===== src/rtl/reg_file_reader_pkg.sv =====
// Shared types and default sizing for the reg_file_reader burst-read register file.
package reg_file_reader_pkg;

    localparam int WIDTH_DEF  = 16;
    localparam int DEPTH_DEF  = 8;
    localparam int ADDR_W_DEF = 3;
    localparam int LEN_W_DEF  = ADDR_W_DEF + 1;

    typedef enum logic [1:0] {
        IDLE = 2'd0,
        SEND = 2'd1,
        DONE = 2'd2
    } state_t;

endpackage


===== src/rtl/reg_file_reader_if.sv =====
// Write port, burst request and valid/ready stream of reg_file_reader.
// Optional parity output present when REG_FILE_READER_PARITY_EN is defined.
interface reg_file_reader_if
    import reg_file_reader_pkg::*;
#(
    parameter int WIDTH  = WIDTH_DEF,
    parameter int ADDR_W = ADDR_W_DEF
) ();

    logic              load;
    logic [ADDR_W-1:0] waddr;
    logic [WIDTH-1:0]  d;
    logic              start;
    logic [ADDR_W-1:0] raddr;
    logic [ADDR_W:0]   len;
    logic [WIDTH-1:0]  out;
    logic              valid;
    logic              ready;
    logic              busy;
    logic              done;
`ifdef REG_FILE_READER_PARITY_EN
    logic              parity;

    modport master (
        output load, waddr, d, start, raddr, len, ready,
        input  out, valid, busy, done, parity
    );
    modport slave (
        input  load, waddr, d, start, raddr, len, ready,
        output out, valid, busy, done, parity
    );
`else
    modport master (
        output load, waddr, d, start, raddr, len, ready,
        input  out, valid, busy, done
    );
    modport slave (
        input  load, waddr, d, start, raddr, len, ready,
        output out, valid, busy, done
    );
`endif

endinterface


===== src/rtl/reg_file_reader_reg_word.sv =====
// One load-enabled register word with synchronous active-high reset.
module reg_word #(
    parameter int WIDTH = 16
) (
    input  logic             clk,
    input  logic             reset,
    input  logic             load,
    input  logic [WIDTH-1:0] d,
    output logic [WIDTH-1:0] q
);

    logic [WIDTH-1:0] q_q;
    logic [WIDTH-1:0] q_d;

    always_comb begin
        q_d = load ? d : q_q;
    end

    always_ff @(posedge clk) begin
        if (reset) q_q <= '0;
        else       q_q <= q_d;
    end

    assign q = q_q;

endmodule


===== src/rtl/reg_file_reader.sv =====
// Register file with burst read engine streaming words over valid/ready.
// Optional even-parity output enabled by REG_FILE_READER_PARITY_EN.
//
// state | meaning
// IDLE  | waiting for start; latches raddr/len and fetches first word
// SEND  | valid=1; each handshake advances ptr and fetches the next word
// DONE  | one-cycle done pulse, then back to IDLE
module reg_file_reader
    import reg_file_reader_pkg::*;
#(
    parameter int WIDTH  = WIDTH_DEF,
    parameter int DEPTH  = DEPTH_DEF,
    parameter int ADDR_W = ADDR_W_DEF
) (
    input  logic              clk,
    input  logic              reset,
    reg_file_reader_if.slave  bus
);

    localparam int LEN_W = ADDR_W + 1;

    logic [WIDTH-1:0]  reg_q [DEPTH];
    logic [DEPTH-1:0]  wr_en;

    genvar gi;
    generate
        for (gi = 0; gi < DEPTH; gi++) begin : g_word
            assign wr_en[gi] = bus.load && (bus.waddr == ADDR_W'(gi));
            reg_word #(.WIDTH(WIDTH)) u_word (
                .clk   (clk),
                .reset (reset),
                .load  (wr_en[gi]),
                .d     (bus.d),
                .q     (reg_q[gi])
            );
        end
    endgenerate

    state_t            state_q, state_d;
    logic [ADDR_W-1:0] ptr_q, ptr_d, ptr_inc;
    logic [LEN_W-1:0]  rem_q, rem_d, len_clamped;
    logic [WIDTH-1:0]  out_q, out_d;
    logic              valid_q, valid_d;
    logic              busy_q, busy_d;
    logic              done_q, done_d;

    // Fetches read reg_q before this edge's write lands, so a same-edge write yields the old word.
    always_comb begin
        state_d     = state_q;
        ptr_d       = ptr_q;
        rem_d       = rem_q;
        out_d       = out_q;
        valid_d     = valid_q;
        ptr_inc     = ptr_q + ADDR_W'(1);
        len_clamped = (bus.len > LEN_W'(DEPTH)) ? LEN_W'(DEPTH) : bus.len;

        case (state_q)
            IDLE: begin
                if (bus.start) begin
                    ptr_d = bus.raddr;
                    rem_d = len_clamped;
                    if (len_clamped == '0) begin
                        state_d = DONE;
                    end else begin
                        state_d = SEND;
                        out_d   = reg_q[bus.raddr];
                        valid_d = 1'b1;
                    end
                end
            end
            SEND: begin
                if (valid_q && bus.ready) begin
                    ptr_d = ptr_inc;
                    rem_d = rem_q - LEN_W'(1);
                    if (rem_q == LEN_W'(1)) begin
                        state_d = DONE;
                        valid_d = 1'b0;
                    end else begin
                        out_d = reg_q[ptr_inc];
                    end
                end
            end
            DONE:    state_d = IDLE;
            default: state_d = IDLE;
        endcase

        done_d = (state_d == DONE);
        busy_d = (state_d != IDLE);
    end

`ifdef REG_FILE_READER_PARITY_EN
    logic parity_q, parity_d;

    always_comb begin
        parity_d = ^out_d;
    end

    always_ff @(posedge clk) begin
        if (reset) parity_q <= 1'b0;
        else       parity_q <= parity_d;
    end

    assign bus.parity = parity_q;
`endif

    always_ff @(posedge clk) begin
        if (reset) begin
            state_q <= IDLE;
            ptr_q   <= '0;
            rem_q   <= '0;
            out_q   <= '0;
            valid_q <= 1'b0;
            busy_q  <= 1'b0;
            done_q  <= 1'b0;
        end else begin
            state_q <= state_d;
            ptr_q   <= ptr_d;
            rem_q   <= rem_d;
            out_q   <= out_d;
            valid_q <= valid_d;
            busy_q  <= busy_d;
            done_q  <= done_d;
        end
    end

    assign bus.out   = out_q;
    assign bus.valid = valid_q;
    assign bus.busy  = busy_q;
    assign bus.done  = done_q;

endmodule


===== src/flat_wrapper.sv =====
// flat-port wrapper written by rule: the top's interface ports become plain ports
module reg_file_reader_flat import reg_file_reader_pkg::*;
#(
    parameter int WIDTH  = WIDTH_DEF,
    parameter int DEPTH  = DEPTH_DEF,
    parameter int ADDR_W = ADDR_W_DEF
)
  (clk, reset, bus_load, bus_waddr, bus_d, bus_start, bus_raddr, bus_len, bus_ready, bus_out, bus_valid, bus_busy, bus_done);
  reg_file_reader_if #(.WIDTH(WIDTH), .ADDR_W(ADDR_W)) bus_i ();
  input  logic clk;
  input  logic reset;
  input wire logic [$bits(bus_i.load)-1:0] bus_load;
  input wire logic [$bits(bus_i.waddr)-1:0] bus_waddr;
  input wire logic [$bits(bus_i.d)-1:0] bus_d;
  input wire logic [$bits(bus_i.start)-1:0] bus_start;
  input wire logic [$bits(bus_i.raddr)-1:0] bus_raddr;
  input wire logic [$bits(bus_i.len)-1:0] bus_len;
  input wire logic [$bits(bus_i.ready)-1:0] bus_ready;
  output wire logic [$bits(bus_i.out)-1:0] bus_out;
  output wire logic [$bits(bus_i.valid)-1:0] bus_valid;
  output wire logic [$bits(bus_i.busy)-1:0] bus_busy;
  output wire logic [$bits(bus_i.done)-1:0] bus_done;
  assign bus_i.load = bus_load;
  assign bus_i.waddr = bus_waddr;
  assign bus_i.d = bus_d;
  assign bus_i.start = bus_start;
  assign bus_i.raddr = bus_raddr;
  assign bus_i.len = bus_len;
  assign bus_i.ready = bus_ready;
  assign bus_out = bus_i.out;
  assign bus_valid = bus_i.valid;
  assign bus_busy = bus_i.busy;
  assign bus_done = bus_i.done;
  reg_file_reader #(.WIDTH(WIDTH), .DEPTH(DEPTH), .ADDR_W(ADDR_W)) u_core (.clk(clk), .reset(reset), .bus(bus_i));
endmodule

===== config.mk =====
export PLATFORM = ihp-sg13g2
export DESIGN_NAME = reg_file_reader_flat
export DESIGN_NICKNAME = d
export VERILOG_FILES = /design/src/rtl/reg_file_reader_pkg.sv /design/src/rtl/reg_file_reader_if.sv /design/src/rtl/reg_file_reader_reg_word.sv /design/src/rtl/reg_file_reader.sv /design/src/flat_wrapper.sv
export SDC_FILE = /design/constraint.sdc
export NUM_CORES = 1
export LEC_CHECK = 0
export ABC_AREA = 1
export BUFFER_PORTS_ARGS = -buffer_cell sg13g2_buf_1
export CAP_MARGIN = 20
export CORE_MARGIN = 20
export CORE_UTILIZATION = 63
export DETAILED_ROUTE_END_ITERATION = 7
export PLACE_DENSITY = 0.87
export SYNTH_ARGS = -nofsm -noshare
export SYNTH_HDL_FRONTEND = slang
export SYNTH_HIERARCHICAL = 1
export SYNTH_SLANG_ARGS = --single-unit
export TNS_END_PERCENT = 50

===== constraint.sdc =====
create_clock -name clk -period 1.3 [get_ports clk]
set_input_delay 0.195 -clock clk [delete_from_list [all_inputs] [get_ports clk]]
set_output_delay 0.195 -clock clk [all_outputs]
set_load 0.05 [all_outputs]

* Yosys cells after proc, flatten, opt, wreduce, memory -nomap -nowiden
Cells that the tools add are included.
Word-level totals: output and inout bits 19, logic and storage cells 82, register bits after elaboration 156, input bits 31
Operators by class: add/sub/neg operators 2, order comparisons 3, bitwise gates (word level) 2, eq/ne operators 15, muxes and demuxes 28, reductions and logical operators 17
Operator list (count):
- 16-bit two-way mux | 8
- 16-bit binary-select mux with 3-bit select | 2
- 16-bit one-hot mux with 2 select lines | 1
- 3-bit == test, second input constant | 4
- 4-bit two-way mux | 3
- 5-bit AND reduction | 2
- 1-bit logical AND | 9
- 4-bit greater-or-equal comparator, second input constant | 2
- 2-bit two-way mux | 4
- 3-bit NOT with 4-bit output | 2
- 4-bit one-hot mux with 2 select lines | 1
- 3-bit by 2-bit == test with 1-bit output, second input constant | 2
- 3-bit two-way mux | 2
- 2-bit inequality test, second input constant | 3
- 3-bit one-hot mux with 2 select lines | 1
- 4-bit by 1-bit == test with 1-bit output, second input constant | 1
- 4-bit > comparator, second input constant | 1
- 4-bit logical NOT | 1
- 1-bit two-way mux | 4
- 2-bit by 1-bit inequality test with 1-bit output, second input constant | 2
- 2-bit one-hot mux with 2 select lines | 1
- 2-bit nonzero test | 2
- 4-bit by 1-bit subtractor with 4-bit output, second input constant | 1
- 3-bit by 1-bit adder with 3-bit output, second input constant | 1
- other kinds (7) | 7

* Longest topological paths before layout
Gate-level depths: netlist of run 1.
word-level depth 8, mapped depth 11, gate-level depth less buffers 9

* Cells and area by module
The synthesis of run 1 kept the hierarchy.
Modules (own cells, without submodules):
- reg_word | times used 8, sequential area each 783.8 um2, cells each 119, area each 1723.7 um2
- reg_file_reader | times used 1, sequential area each 1322.7 um2, cells each 856, area each 7974.1 um2

* Worst setup path before layout of run 1
Ideal clock, no wire load.
path kind register -> register, start point register u_core.state_q[1], end point register u_core.out_q[7], in the netlist u_core/bus.out[7], period minus slack after synthesis 1.127 ns, setup slack 0.173 ns, library setup time 0.118 ns, data arrival time 1.009 ns, cell stages (with the launch flop) 10, buffers on the path 3, data required time 1.182 ns, cell sequence dfrbpq_1 > nor2_2 > buf_8 > nand3_1 > buf_4 > buf_8 > nor2_2 > nor2_1 > nor2b_1 > nor2b_2
Between the ends: cells in the longest elaborated chain, start to end 3, elaborated cells between the ends (all ways) 9, classes of those cells eq/ne (5); mux (1); reduce/logical (3)
RTL lines:
- start, declared | RTL line reg_file_reader.sv:39 | state_t state_q, state_d;
- start signal, assigned | RTL line reg_file_reader.sv:116 | state_q <= state_d;
- 2-bit by 1-bit == test with 1-bit output or 2-bit logical NOT (tied branches) | RTL line reg_file_reader.sv:57 | case (state_q)
- 2-bit inequality test (no source line), or another cell as far along
- 5-bit AND reduction (no source line)
- end signal, assigned | RTL line reg_file_reader.sv:119 | out_q <= out_d;
- end, declared | RTL line reg_file_reader.sv:42 | logic [WIDTH-1:0] out_q, out_d;
Several ways; a longest one is shown, not always the timed one. A chain may end at the register's enable or synchronous reset.

* Worst setup path after layout of run 1
start point register u_core.ptr_q[0], end point register u_core.out_q[7], in the netlist u_core/bus.out[7]
Between the ends: cells in the longest elaborated chain, start to end 8
RTL lines:
- start, declared | RTL line reg_file_reader.sv:40 | logic [ADDR_W-1:0] ptr_q, ptr_d, ptr_inc;
- start signal, assigned | RTL line reg_file_reader.sv:117 | ptr_q <= ptr_d;
- 3-bit by 1-bit adder with 3-bit output | RTL line reg_file_reader.sv:54 | ptr_inc = ptr_q + ADDR_W'(1);
- 3-bit NOT with 4-bit output (implied by the code) | RTL line reg_file_reader.sv:79 | out_d = reg_q[ptr_inc];
- 16-bit binary-select mux with 3-bit select | RTL line reg_file_reader.sv:79
- 16-bit two-way mux (implied by the code) (2 in a row) | RTL line reg_file_reader.sv:79
- 16-bit two-way mux | RTL line reg_file_reader.sv:75 | if (rem_q == LEN_W'(1)) begin
- 16-bit two-way mux | RTL line reg_file_reader.sv:72 | if (valid_q && bus.ready) begin
- 16-bit one-hot mux with 2 select lines | RTL line reg_file_reader.sv:57
No other way between the ends. The select of a mux whose other input is x is not followed.

==> impl_metrics.csv, run 1 <==
group,metric,value,unit
outcome,status,"complete, but fails checks",
outcome,violations,"max-fanout violations",
placed_design,port-buffer-count,49,
pwr,power.switching,2944,µW
worst_setup_path,r2r_start,"u_core/ptr_q[0]",
sta,fanout_violations,1,
global_routing,grt_max_degree,17,
floorplan,start_util,64.74,%
sta,tightest_slew,337.4,ps
sta,relSlewSlack,86.55,%
yosys,ys_top_cells_by_area,"dfrbpq_1 35%, nand2_1 19%, inv_1 9.1%, buf_16 5.2%, nor2b_2 5.1%",
final_layout,seq_area,0.007597,mm²
sta,setup_violations,0,
floorplan,io_pins,50,
yosys,synth_area,0.02176,mm²
clocking,cts_sinks,155,
sta,hold_viol_final,0,
pwr,intPower,11110,µW
floorplan,fp.dieH,225.9,µm
pwr,power.leakage,0.7266,µW
yosys,synth_common_cells,"584 x nand2_1, 365 x inv_1, 155 x dfrbpq_1",
pwr,seqPwrFrac,48.7,%
yosys,synth_compound_area_share,2.609,%
pwr,combPwrFrac,12.9,%
route,drt-metal2-wl,23470,µm
route,ant_nets,0,
min_path,min_path_type,"in -> reg",
worst_setup_path,critPathMaxFanout,8,
global_routing,grt_overflow,0,
route,metal3WireLength,20960,µm
clocking,numCtsBuffers,49,
route,wirelength,49610,µm
worst_setup_path,critPathArrivalTime,1520,ps
yosys,synth_top_cell_area_share,34.89,%
final_layout,layout-drive-gt1-share,15.89,%
sta,slew_violations,0,
clocking,cts_tree,"built",
sta,finClkSkew,32.30,ps
worst_setup_path,endpoint,"u_core/bus.out[7]",
worst_setup_path,startpoint,"u_core/ptr_q[0]",
placed_design,pre_cts_ws,-119.8,ps
route,via_per_inst,5.473,
final_layout,multi_input_area,0.009888,mm²
global_routing,grt_antenna_before_repair,0,
sta,fin_ws,55.21,ps
final_layout,nets,2180,
floorplan,die_w,225.9,µm
global_routing,grt_pass1_vias,11090,
floorplan,taps,0,
route,route.vias.total,11780,
route,wl_metal4,5105,µm
route,wl_per_cell,23.05,µm
yosys,yosys_most_used_dff,"dfrbpq_1",
worst_setup_path,start_kind,"register",
yosys,syn_area_per_cell,12.04,µm²
clocking,cts_max_level,5,
floorplan,dieArea,0.05102,mm²
global_routing,grt_first_pass_wirelength,76760,µm
final_layout,fillers,1549,
route,route.detailed.drc,0,
placed_design,hpwl,37030,µm
sta,setup_tns,0,ps
clocking,insertion_delay,400,ps
pwr,p_total,14050,µW
yosys,yosysTopAreaCell,"dfrbpq_1",
yosys,seq_area_frac_synth,34.89,%
pwr,clockPowerShare,38.4,%
pwr,powerDensity,567.0,mW/mm²
clocking,root_buffer,"buf_8",
sta,period_share,95.75,%
clocking,ctsHoldBuffers,0,
yosys,synth_comb_area_leader,"simple AND/OR/NAND/NOR gates",
yosys,ys_seq_elements,155,
sta,min_period,1245,ps
yosys,synth_most_common_cell,"nand2_1",
route,drt_pass1_iterations,7,
pwr,swShare,20.95,%
final_layout,antenna_cells,0,
job,maxCapViolations,0,
yosys,yosysUniqueCellTypes,27,
worst_setup_path,critPathCaptureType,"register",
yosys,synth_mux_area_share,0,%
floorplan,core.rowCount,48,
yosys,synthSimpleGateAreaFrac,42.56,%
worst_setup_path,worst_ep_required_time,1570,ps
worst_setup_path,rrSetupSlack,60,ps
worst_setup_path,r2r-end,"u_core/bus.out[7]",
final_layout,final_util,73.74,%
pwr,peakVddDrop,20.90,mV
clocking,clockBufferDepth,3,
sta,fmax,803.4,MHz
clocking,clk_pin_slew_worst_paths,30,ps
global_routing,grt.total_usage,13.01,%
worst_setup_path,path_class,"reg -> reg",
yosys,ys_warn_count,12,
yosys,synth-xor-area-share,0.2001,%
yosys,syn-instance-count,1808,
worst_setup_path,reg2regPathDepth,11,
placed_design,gp_congestion,0.5319,
floorplan,core-area,0.03362,mm²
route,drt-initial-drc-count,899,
final_layout,syn_to_final_growth,13.90,%
[area by class of cell]
class                           instances  share of cell area [%]
Multi-Input combinational cell       1174                   39.89
Sequential cell                       155                   30.65
Inverter                              391                   9.728
Timing Repair Buffer                  223                   9.018
Clock buffer                           49                   6.068
Tie cell                              155                   4.538
Clock inverter                          5                  0.1098
[layout by cell type, fill, tap and decap left out, drive strengths merged]
master    n
o21ai    18
dfrbpq  155
nor2    151
inv     396
a22oi     4
nand3    88
a221oi    3
a21oi    35
xnor2     1
nand2b   21
nor2b   169
xor2      2
buf     272
nand2   669
tiehi   155
nor3     13
[power by group through the flow]
stage                     registers (µW)  clock network [µW]  logic (µW)
after floorplan                     6950                   0        1190
after global placement              6890                   0        1670
after detailed placement            6890                   0        1720
after CTS                           6840                5380        1750
after global routing                6860                5630        1980
final                               6840                5390        1820
[kinds of logic after synthesis]
kind of cell    Yosys count
simple gates           1111
compound gates           60
flops                   155
xor+xnor                  3
buf+inv                 470
other cells               9
[worst max-delay path: stages (launching register included)]
cell and delay (ps):
dfrbpq_2 230, buf_2 120, nand2_2 120, buf_8 120, buf_1 70, nor2_1 100, nor2_2 70, nand2_1 40
nand2_1 90, nand3_1 70, nor2b_1 50, nor2b_2 40
[worst min path at each step]
| stage | startpoint | to | cells past startpoint |
|---|---|---|---|
| 3_5_place_dp | u_core/ptr_q[2] | u_core/ptr_q[2] | 2 |
| 4_1_cts | bus_len[0] | u_core/rem_q[0] | 4 |
| 5_1_grt | bus_len[0] | u_core/rem_q[0] | 4 |
| 6_report | bus_len[0] | u_core/rem_q[0] | 4 |
| 3_3_place_gp | u_core/ptr_q[2] | u_core/ptr_q[2] | 2 |
| 2_1_floorplan | u_core/ptr_q[2] | u_core/ptr_q[2] | 2 |
[state kept, by name, summed over array words and instances, names as in the netlist]
| register | flops |
|---|---|
| u_core/bus.valid | 1 |
| u_core/bus.out | 16 |
| u_core/state_q | 2 |
| u_core/bus.busy | 1 |
| u_core/g_word.u_word/q | 128 |
| u_core/ptr_q | 3 |
| u_core/rem_q | 4 |
[metal layers]
| metal | part of all wire (%) | global-route usage [%] | vias up |
|---|---|---|---|
| Metal5 | 0.15 | 0 | - |
| Metal1 | - | - | 5845 |
| Metal4 | 10 | 1.082 | 12 |
| Metal3 | 42 | 19.44 | 748 |
| Metal2 | 47 | 33.15 | 5173 |
[per-stage QoR]
stage	hold WS, ps	instance area [µm²]	cells
final	102.7	24790	2152
after global routing	29.12	24790	2152
after CTS	89.04	24700	2148
after detailed placement	314.9	23140	2092
after global placement	306.0	23140	2092
after floorplan	296.9	22820	1954
[what timing repair did]
| action | in CTS | in global routing |
|---|---|---|
| resized for setup | 0 | 10 |
| setup buffers | 3 | 4 |
| pin swaps | 0 | 2 |
| setup endpoints to repair | 16 | 16 |
(Power assumes the default switching activity.)
==> run 2, diff against run 1 <==
- REMOVE_ABC_BUFFERS: not set -> 1
==> run 2 against run 1 <==
Compared with the run above: the flow still finishes with violations (max-fanout violations); cell count shrank 1.0%; via count shrank 2.2%; setup slack gained 35 ps.
==> impl_metrics.csv, run 2 (synthesis gave the netlist of run 1 again) <==
group,metric,value,unit
pwr,swShare,20.49,%
worst_setup_path,critPathMaxFanout,8,
pwr,peakVddDrop,31.55,mV
pwr,powerDensity,568.3,mW/mm²
clocking,insertion_delay,370,ps
floorplan,taps,0,
final_layout,layout_common_cells,"584 x nand2_1, 370 x inv_1, 155 x tiehi",
pwr,intPower,11070,µW
route,wl_per_cell,22.10,µm
route,drt-initial-drc-count,831,
route,wl_metal4,4864,µm
route,via_per_inst,5.407,
outcome,violations,"max-fanout violations",
floorplan,start_util,64.74,%
worst_setup_path,critPathArrivalTime,1470,ps
global_routing,grt_overflow,0,
route,wirelength,47070,µm
placed_design,pre_cts_ws,-86.94,ps
pwr,p_total,13920,µW
final_layout,fillers,1641,
floorplan,die_w,225.9,µm
pwr,clockPowerShare,38.4,%
final_layout,seq_area,0.007597,mm²
floorplan,dieArea,0.05102,mm²
clocking,clockBufferDepth,3,
final_layout,antenna_cells,0,
sta,rsz0062_at_grt,"no",
placed_design,hpwl,36780,µm
worst_setup_path,cp_slowest_cell,"dfrbpq_2",
worst_setup_path,path_cells,"buf_2, buf_1, buf_1, nand3_1, nand2_1, nor2_1, nor2_2, nor2_1, nor2b_1, nor2b_2",
worst_setup_path,critical_path.n_buffers_inverters,3,
route,ant_nets,0,
final_layout,syn_to_final_growth,12.56,%
sta,period_share,93.10,%
worst_setup_path,critPathCaptureType,"register",
clocking,ctsHoldBuffers,0,
sta,fin_ws,89.75,ps
route,drt-metal2-wl,22920,µm
global_routing,top_usage_layer,"Metal2",
sta,slew_violations,0,
clocking,clk_pin_slew_worst_paths,30,ps
sta,hold_viol_final,0,
global_routing,grt_antenna_before_repair,0,
final_layout,largest_reg_flops,128,
placed_design,gp_congestion,0.5011,
job,maxCapViolations,0,
worst_setup_path,path_class,"reg -> reg",
global_routing,grt_util_metal4,0.7472,%
sta,fanout_violations,1,
pwr,power.leakage,0.7205,µW
pwr,seqPwrFrac,49.3,%
sta,min_period,1210,ps
floorplan,core-area,0.03362,mm²
global_routing,use_metal2,31.38,%
clocking,cts_tree,"built",
clocking,cts_sinks,155,
sta,relSlewSlack,87.86,%
final_layout,nets,2158,
global_routing,grt_pass1_vias,10700,
worst_setup_path,cp_slowest_stage_delay,210,ps
clocking,root_buffer,"buf_8",
sta,tightest_slew,304.4,ps
final_layout,multi_input_area,0.009881,mm²
worst_setup_path,cp_top_family,"simple AND/OR/NAND/NOR gates",
worst_setup_path,worst_ep_required_time,1560,ps
sta,fmax,826.3,MHz
min_path,min_path_type,"in -> reg",
global_routing,grt.total_usage,12.13,%
route,route.vias.total,11520,
floorplan,core.rowCount,48,
floorplan,fp.dieH,225.9,µm
route,drt_pass1_iterations,5,
floorplan,io_pins,50,
global_routing,grt_max_degree,17,
clocking,cts_max_level,5,
outcome,status,"complete, but fails checks",
final_layout,final_common_cell,"nand2_1",
final_layout,layout-drive-gt1-share,15.40,%
route,route.detailed.drc,0,
sta,finClkSkew,4.643,ps
pwr,combPwrFrac,12.3,%
placed_design,port-buffer-count,49,
route,metal3WireLength,19210,µm
worst_setup_path,start_kind,"register",
sta,setup_violations,0,
global_routing,use_metal3,17.98,%
clocking,numCtsBuffers,49,
global_routing,grt_first_pass_wirelength,72120,µm
pwr,power.switching,2853,µW
-- run 2: cell types whose count changed in the layout (fill, tap and decap cells not counted), sizes merged --
cell	previous run	this run
buf	272	250
-- run 2: worst paths after layout --
path / endpoint / startpoint / cells after the start / slack, ps
max: u_core/bus.out[13] / u_core/ptr_q[1] / 10 / 90
min: u_core/rem_q[2] / bus_len[2] / 3 / 60
max reg2reg: u_core/bus.out[13] / u_core/ptr_q[1] / 10 / 90
min reg2reg: u_core/bus.valid / u_core/bus.valid / 2 / 320
-- run 2: layer usage --
| metal | up-vias | share of wire, % |
|---|---|---|
| Metal1 | 5793 | - |
| Metal5 | - | 0.15 |
| Metal4 | 6 | 10 |
| Metal3 | 714 | 41 |
| Metal2 | 5003 | 49 |
-- run 2: metrics by stage --
step	setup TNS [ps]	utilization (%)	cells	hold WS, ps	instance area, µm²
final	0	72.87	2130	62.83	24500
after detailed placement	-86.94	68.18	2073	326.7	22920
after floorplan	-44480	-	1875	247.7	21000
after CTS	0	72.73	2127	37.90	24450
after global placement	-13.53	68.18	2073	311.3	22920
after global routing	0	72.87	2130	37.26	24500
-- run 2: layout make-up --
| cell class | instances | area share, % |
|---|---|---|
| Clock buffer | 49 | 6.140 |
| Timing Repair Buffer | 201 | 7.977 |
| Clock inverter | 5 | 0.1111 |
| Inverter | 391 | 9.829 |
| Tie cell | 155 | 4.592 |
| Sequential cell | 155 | 31.01 |
| Multi-Input combinational cell | 1174 | 40.34 |
-- run 2: worst reg2reg max path, stage delays in order, from the launching register on --
cell      delay (ps)
dfrbpq_2         210
buf_2            110
buf_1            160
buf_1            120
nand3_1           50
nand2_1           60
nor2_1            80
nor2_2            40
nor2_1            60
nor2b_1          150
nor2b_2           40
-- run 2: repair_timing --
action / CTS / global route
setup endpoints to repair: 0 / 9
setup buffers: 0 / 3
resized for setup: 0 / 7
-- run 2: power by group through the flow --
stage               Clock [µW]  Combinational (µW)  Sequential [µW]
floorplan                    0                 953             6970
finish                    5350                1720             6860
detailed placement           0                1660             6910
global route              5600                1870             6880
global placement             0                1600             6910
CTS                       5370                1670             6860
==> run 3, diff against run 2 <==
- ABC_AREA: 1 -> not set
- CORE_UTILIZATION: 63 -> 62
==> run 3 against run 2 <==
Compared with the run above: hold slack got worse by 25 ps; power fell by 5.5%; sequential cell count did not move; highest routed layer unchanged; sequential share of layout area up 6.7 points; setup slack improved by 7.9 ps; clock power fell by 1%; clock-buffer cell count stayed put; cell count shrank 41%; the flow still finishes with violations (max-fanout violations); register-to-register slack about the same.
==> impl_metrics.csv, run 3 <==
group,metric,value,unit
global_routing,grt_pass1_vias,7825,
worst_setup_path,start_kind,"register",
clocking,insertion_delay,380,ps
global_routing,grt_antenna_before_repair,0,
yosys,seq_area_frac_synth,45.01,%
yosys,yosys_most_used_dff,"dfrbpq_1",
yosys,synthSimpleGateAreaFrac,19.80,%
worst_setup_path,crit_top_cell,"o21ai_1",
route,drt-initial-drc-count,510,
yosys,synth_comb_area_leader,"simple AND/OR/NAND/NOR gates",
placed_design,gp_congestion,0.4894,
final_layout,nets,1275,
global_routing,grt_max_degree,17,
sta,fin_ws,97.67,ps
outcome,violations,"max-fanout violations",
route,route.vias.total,7871,
clocking,ctsHoldBuffers,0,
clocking,cts_sinks,155,
route,route.detailed.drc,0,
yosys,yosysTopAreaCell,"dfrbpq_1",
sta,setup_violations,0,
clocking,cts_tree,"built",
floorplan,die_w,205.0,µm
pwr,power.leakage,0.5129,µW
global_routing,grt_util_metal4,0.3687,%
worst_setup_path,worst_ep_required_time,1550,ps
final_layout,final_common_cell,"tiehi",
global_routing,grt_first_pass_wirelength,53780,µm
yosys,ys_warn_count,12,
yosys,synth_most_common_cell,"dfrbpq_1",
final_layout,layout-drive-gt1-share,15.48,%
sta,fmax,831.7,MHz
worst_setup_path,cp_slowest_cell,"dfrbpq_2",
global_routing,grt_overflow,0,
pwr,seqPwrFrac,51.1,%
sta,relSlewSlack,85.60,%
yosys,synth_top_cell_area_share,45.01,%
yosys,syn-instance-count,916,
sta,rsz0062_at_grt,"no",
pwr,powerDensity,652.1,mW/mm²
worst_setup_path,critPathArrivalTime,1450,ps
worst_setup_path,reg2regPathDepth,7,
worst_setup_path,cp_slowest_stage_delay,220,ps
yosys,synth_common_cells,"155 x dfrbpq_1, 144 x nand2_1, 133 x nand2b_1",
job,maxCapViolations,0,
placed_design,port-buffer-count,49,
placed_design,hpwl,24940,µm
worst_setup_path,critPathCaptureType,"register",
min_path,min_path_type,"in -> reg",
floorplan,dieArea,0.04201,mm²
yosys,yosysUniqueCellTypes,33,
sta,finClkSkew,8.333,ps
route,drt_pass1_iterations,5,
route,wl_per_cell,27.60,µm
pwr,clockPowerShare,40.2,%
final_layout,final_util,77.16,%
yosys,syn_area_per_cell,18.42,µm²
floorplan,io_pins,50,
floorplan,taps,0,
placed_design,pre_cts_ws,-53.36,ps
yosys,synth_area,0.01687,mm²
yosys,synth_compound_area_share,13.24,%
pwr,combPwrFrac,8.7,%
sta,period_share,92.49,%
final_layout,syn_to_final_growth,19.54,%
final_layout,antenna_cells,0,
sta,tightest_slew,361.1,ps
route,via_per_inst,6.312,
global_routing,top_usage_layer,"Metal2",
global_routing,use_metal3,16.43,%
sta,min_period,1202,ps
global_routing,grt.total_usage,10.96,%
sta,slew_violations,0,
yosys,synth-xor-area-share,0.1721,%
worst_setup_path,critPathMaxFanout,7,
final_layout,multi_input_area,0.008101,mm²
min_path,holdPathStages,3,
final_layout,layout_common_cells,"155 x tiehi, 153 x dfrbpq_1, 149 x buf_1",
pwr,power.switching,2329,µW
clocking,root_buffer,"buf_8",
clocking,numCtsBuffers,49,
clocking,clk_pin_slew_worst_paths,30,ps
floorplan,fp.dieH,205.0,µm
pwr,peakVddDrop,11.17,mV
sta,hold_viol_final,0,
clocking,clockBufferDepth,3,
yosys,ys_top_cells_by_area,"dfrbpq_1 45%, mux4_1 9.5%, nand2b_1 7.2%, a21oi_2 6.9%, nand2_1 6.2%",
floorplan,start_util,64.55,%
worst_setup_path,path_cells,"nor2b_2, nand3_1, o21ai_1, buf_4, buf_1, o21ai_1, a21oi_1",
final_layout,fillers,1042,
pwr,intPower,10820,µW
yosys,synth_mux_area_share,14.75,%
worst_setup_path,path_class,"reg -> reg",
sta,fanout_violations,1,
outcome,status,"complete, but fails checks",
yosys,ys_seq_elements,155,
worst_setup_path,rrSetupSlack,100,ps
global_routing,use_metal2,28.43,%
floorplan,core.rowCount,42,
clocking,cts_max_level,5,
route,ant_nets,0,
pwr,swShare,17.71,%
route,wirelength,34410,µm
final_layout,seq_area,0.007597,mm²
final_layout,largest_reg_flops,128,
floorplan,core-area,0.02614,mm²
[run 3: cell families (layout without fill, tap and decap cells)]
| group | after synthesis | in the layout |
|---|---|---|
| and+or+nand+nor | 393 | 393 |
| other | 9 | 155 |
| muxes | 91 | 91 |
| buffers and inverters | 77 | 262 |
| AOI/OAI and AO/OA | 189 | 189 |
| DFF | 155 | 155 |
| xor gates and xnor gates | 2 | 2 |
[run 3: layout make-up]
cell class                 instances  area share [%]
clock buffer                      49           7.458
sequential                       155           37.67
inverter                           3         0.08096
tie                              155           5.578
clock inverter                     5          0.1349
multi-input combinational        675           40.17
timing repair buffer             205           8.915
[run 3: power by group through the flow]
stage / Clock (µW) / Sequential [µW] / Combinational, µW
4_1_cts: 5310 / 6720 / 1120
5_1_grt: 5510 / 6730 / 1230
6_report: 5280 / 6720 / 1150
3_5_place_dp: 0 / 6770 / 1100
3_3_place_gp: 0 / 6770 / 1080
2_1_floorplan: 0 / 6860 / 597
[run 3: worst paths after layout]
| check | startpoint | to |
|---|---|---|
| max | u_core/state_q[0] | u_core/bus.out[10] |
| min | bus_len[0] | u_core/rem_q[0] |
| min reg2reg | u_core/state_q[1] | u_core/bus.busy |
| max reg2reg | u_core/state_q[0] | u_core/bus.out[10] |
[run 3: worst max-delay path: cells and delay by family (launching register included)]
family,cells,cell delay (ps)
AO/OA/AOI/OAI,3,340
buffers and inverters,2,310
flip-flops,1,220
AND/OR/NAND/NOR,2,210
[run 3: layer usage]
metal   wire length (µm)  share of wire (%)
Metal3             14110                 41
Metal4              2077                6.0
Metal5               132               0.38
Metal2             18090                 53
[run 3: per-stage QoR]
step                hold slack [ps]  total power (µW)  cells  TNS [ps]  instance area, µm²
global placement              300.3              7847   1190    -34.75               18570
CTS                           15.16             13140   1246         0               20120
floorplan                     244.9              7457    988    -19920               16830
global route                  37.53             13480   1247         0               20170
detailed placement            309.1              7873   1191    -248.2               18580
finish                        37.83             13150   1247         0               20170
[run 3: timing repair]
| item | 4_1_cts | 5_1_grt |
|---|---|---|
| hold endpoints to repair | 0 | 0 |
| setup buffers | 1 | 1 |
| setup endpoints to repair | 3 | 13 |
| resized for setup | 1 | 11 |
| pin swaps | 1 | 2 |
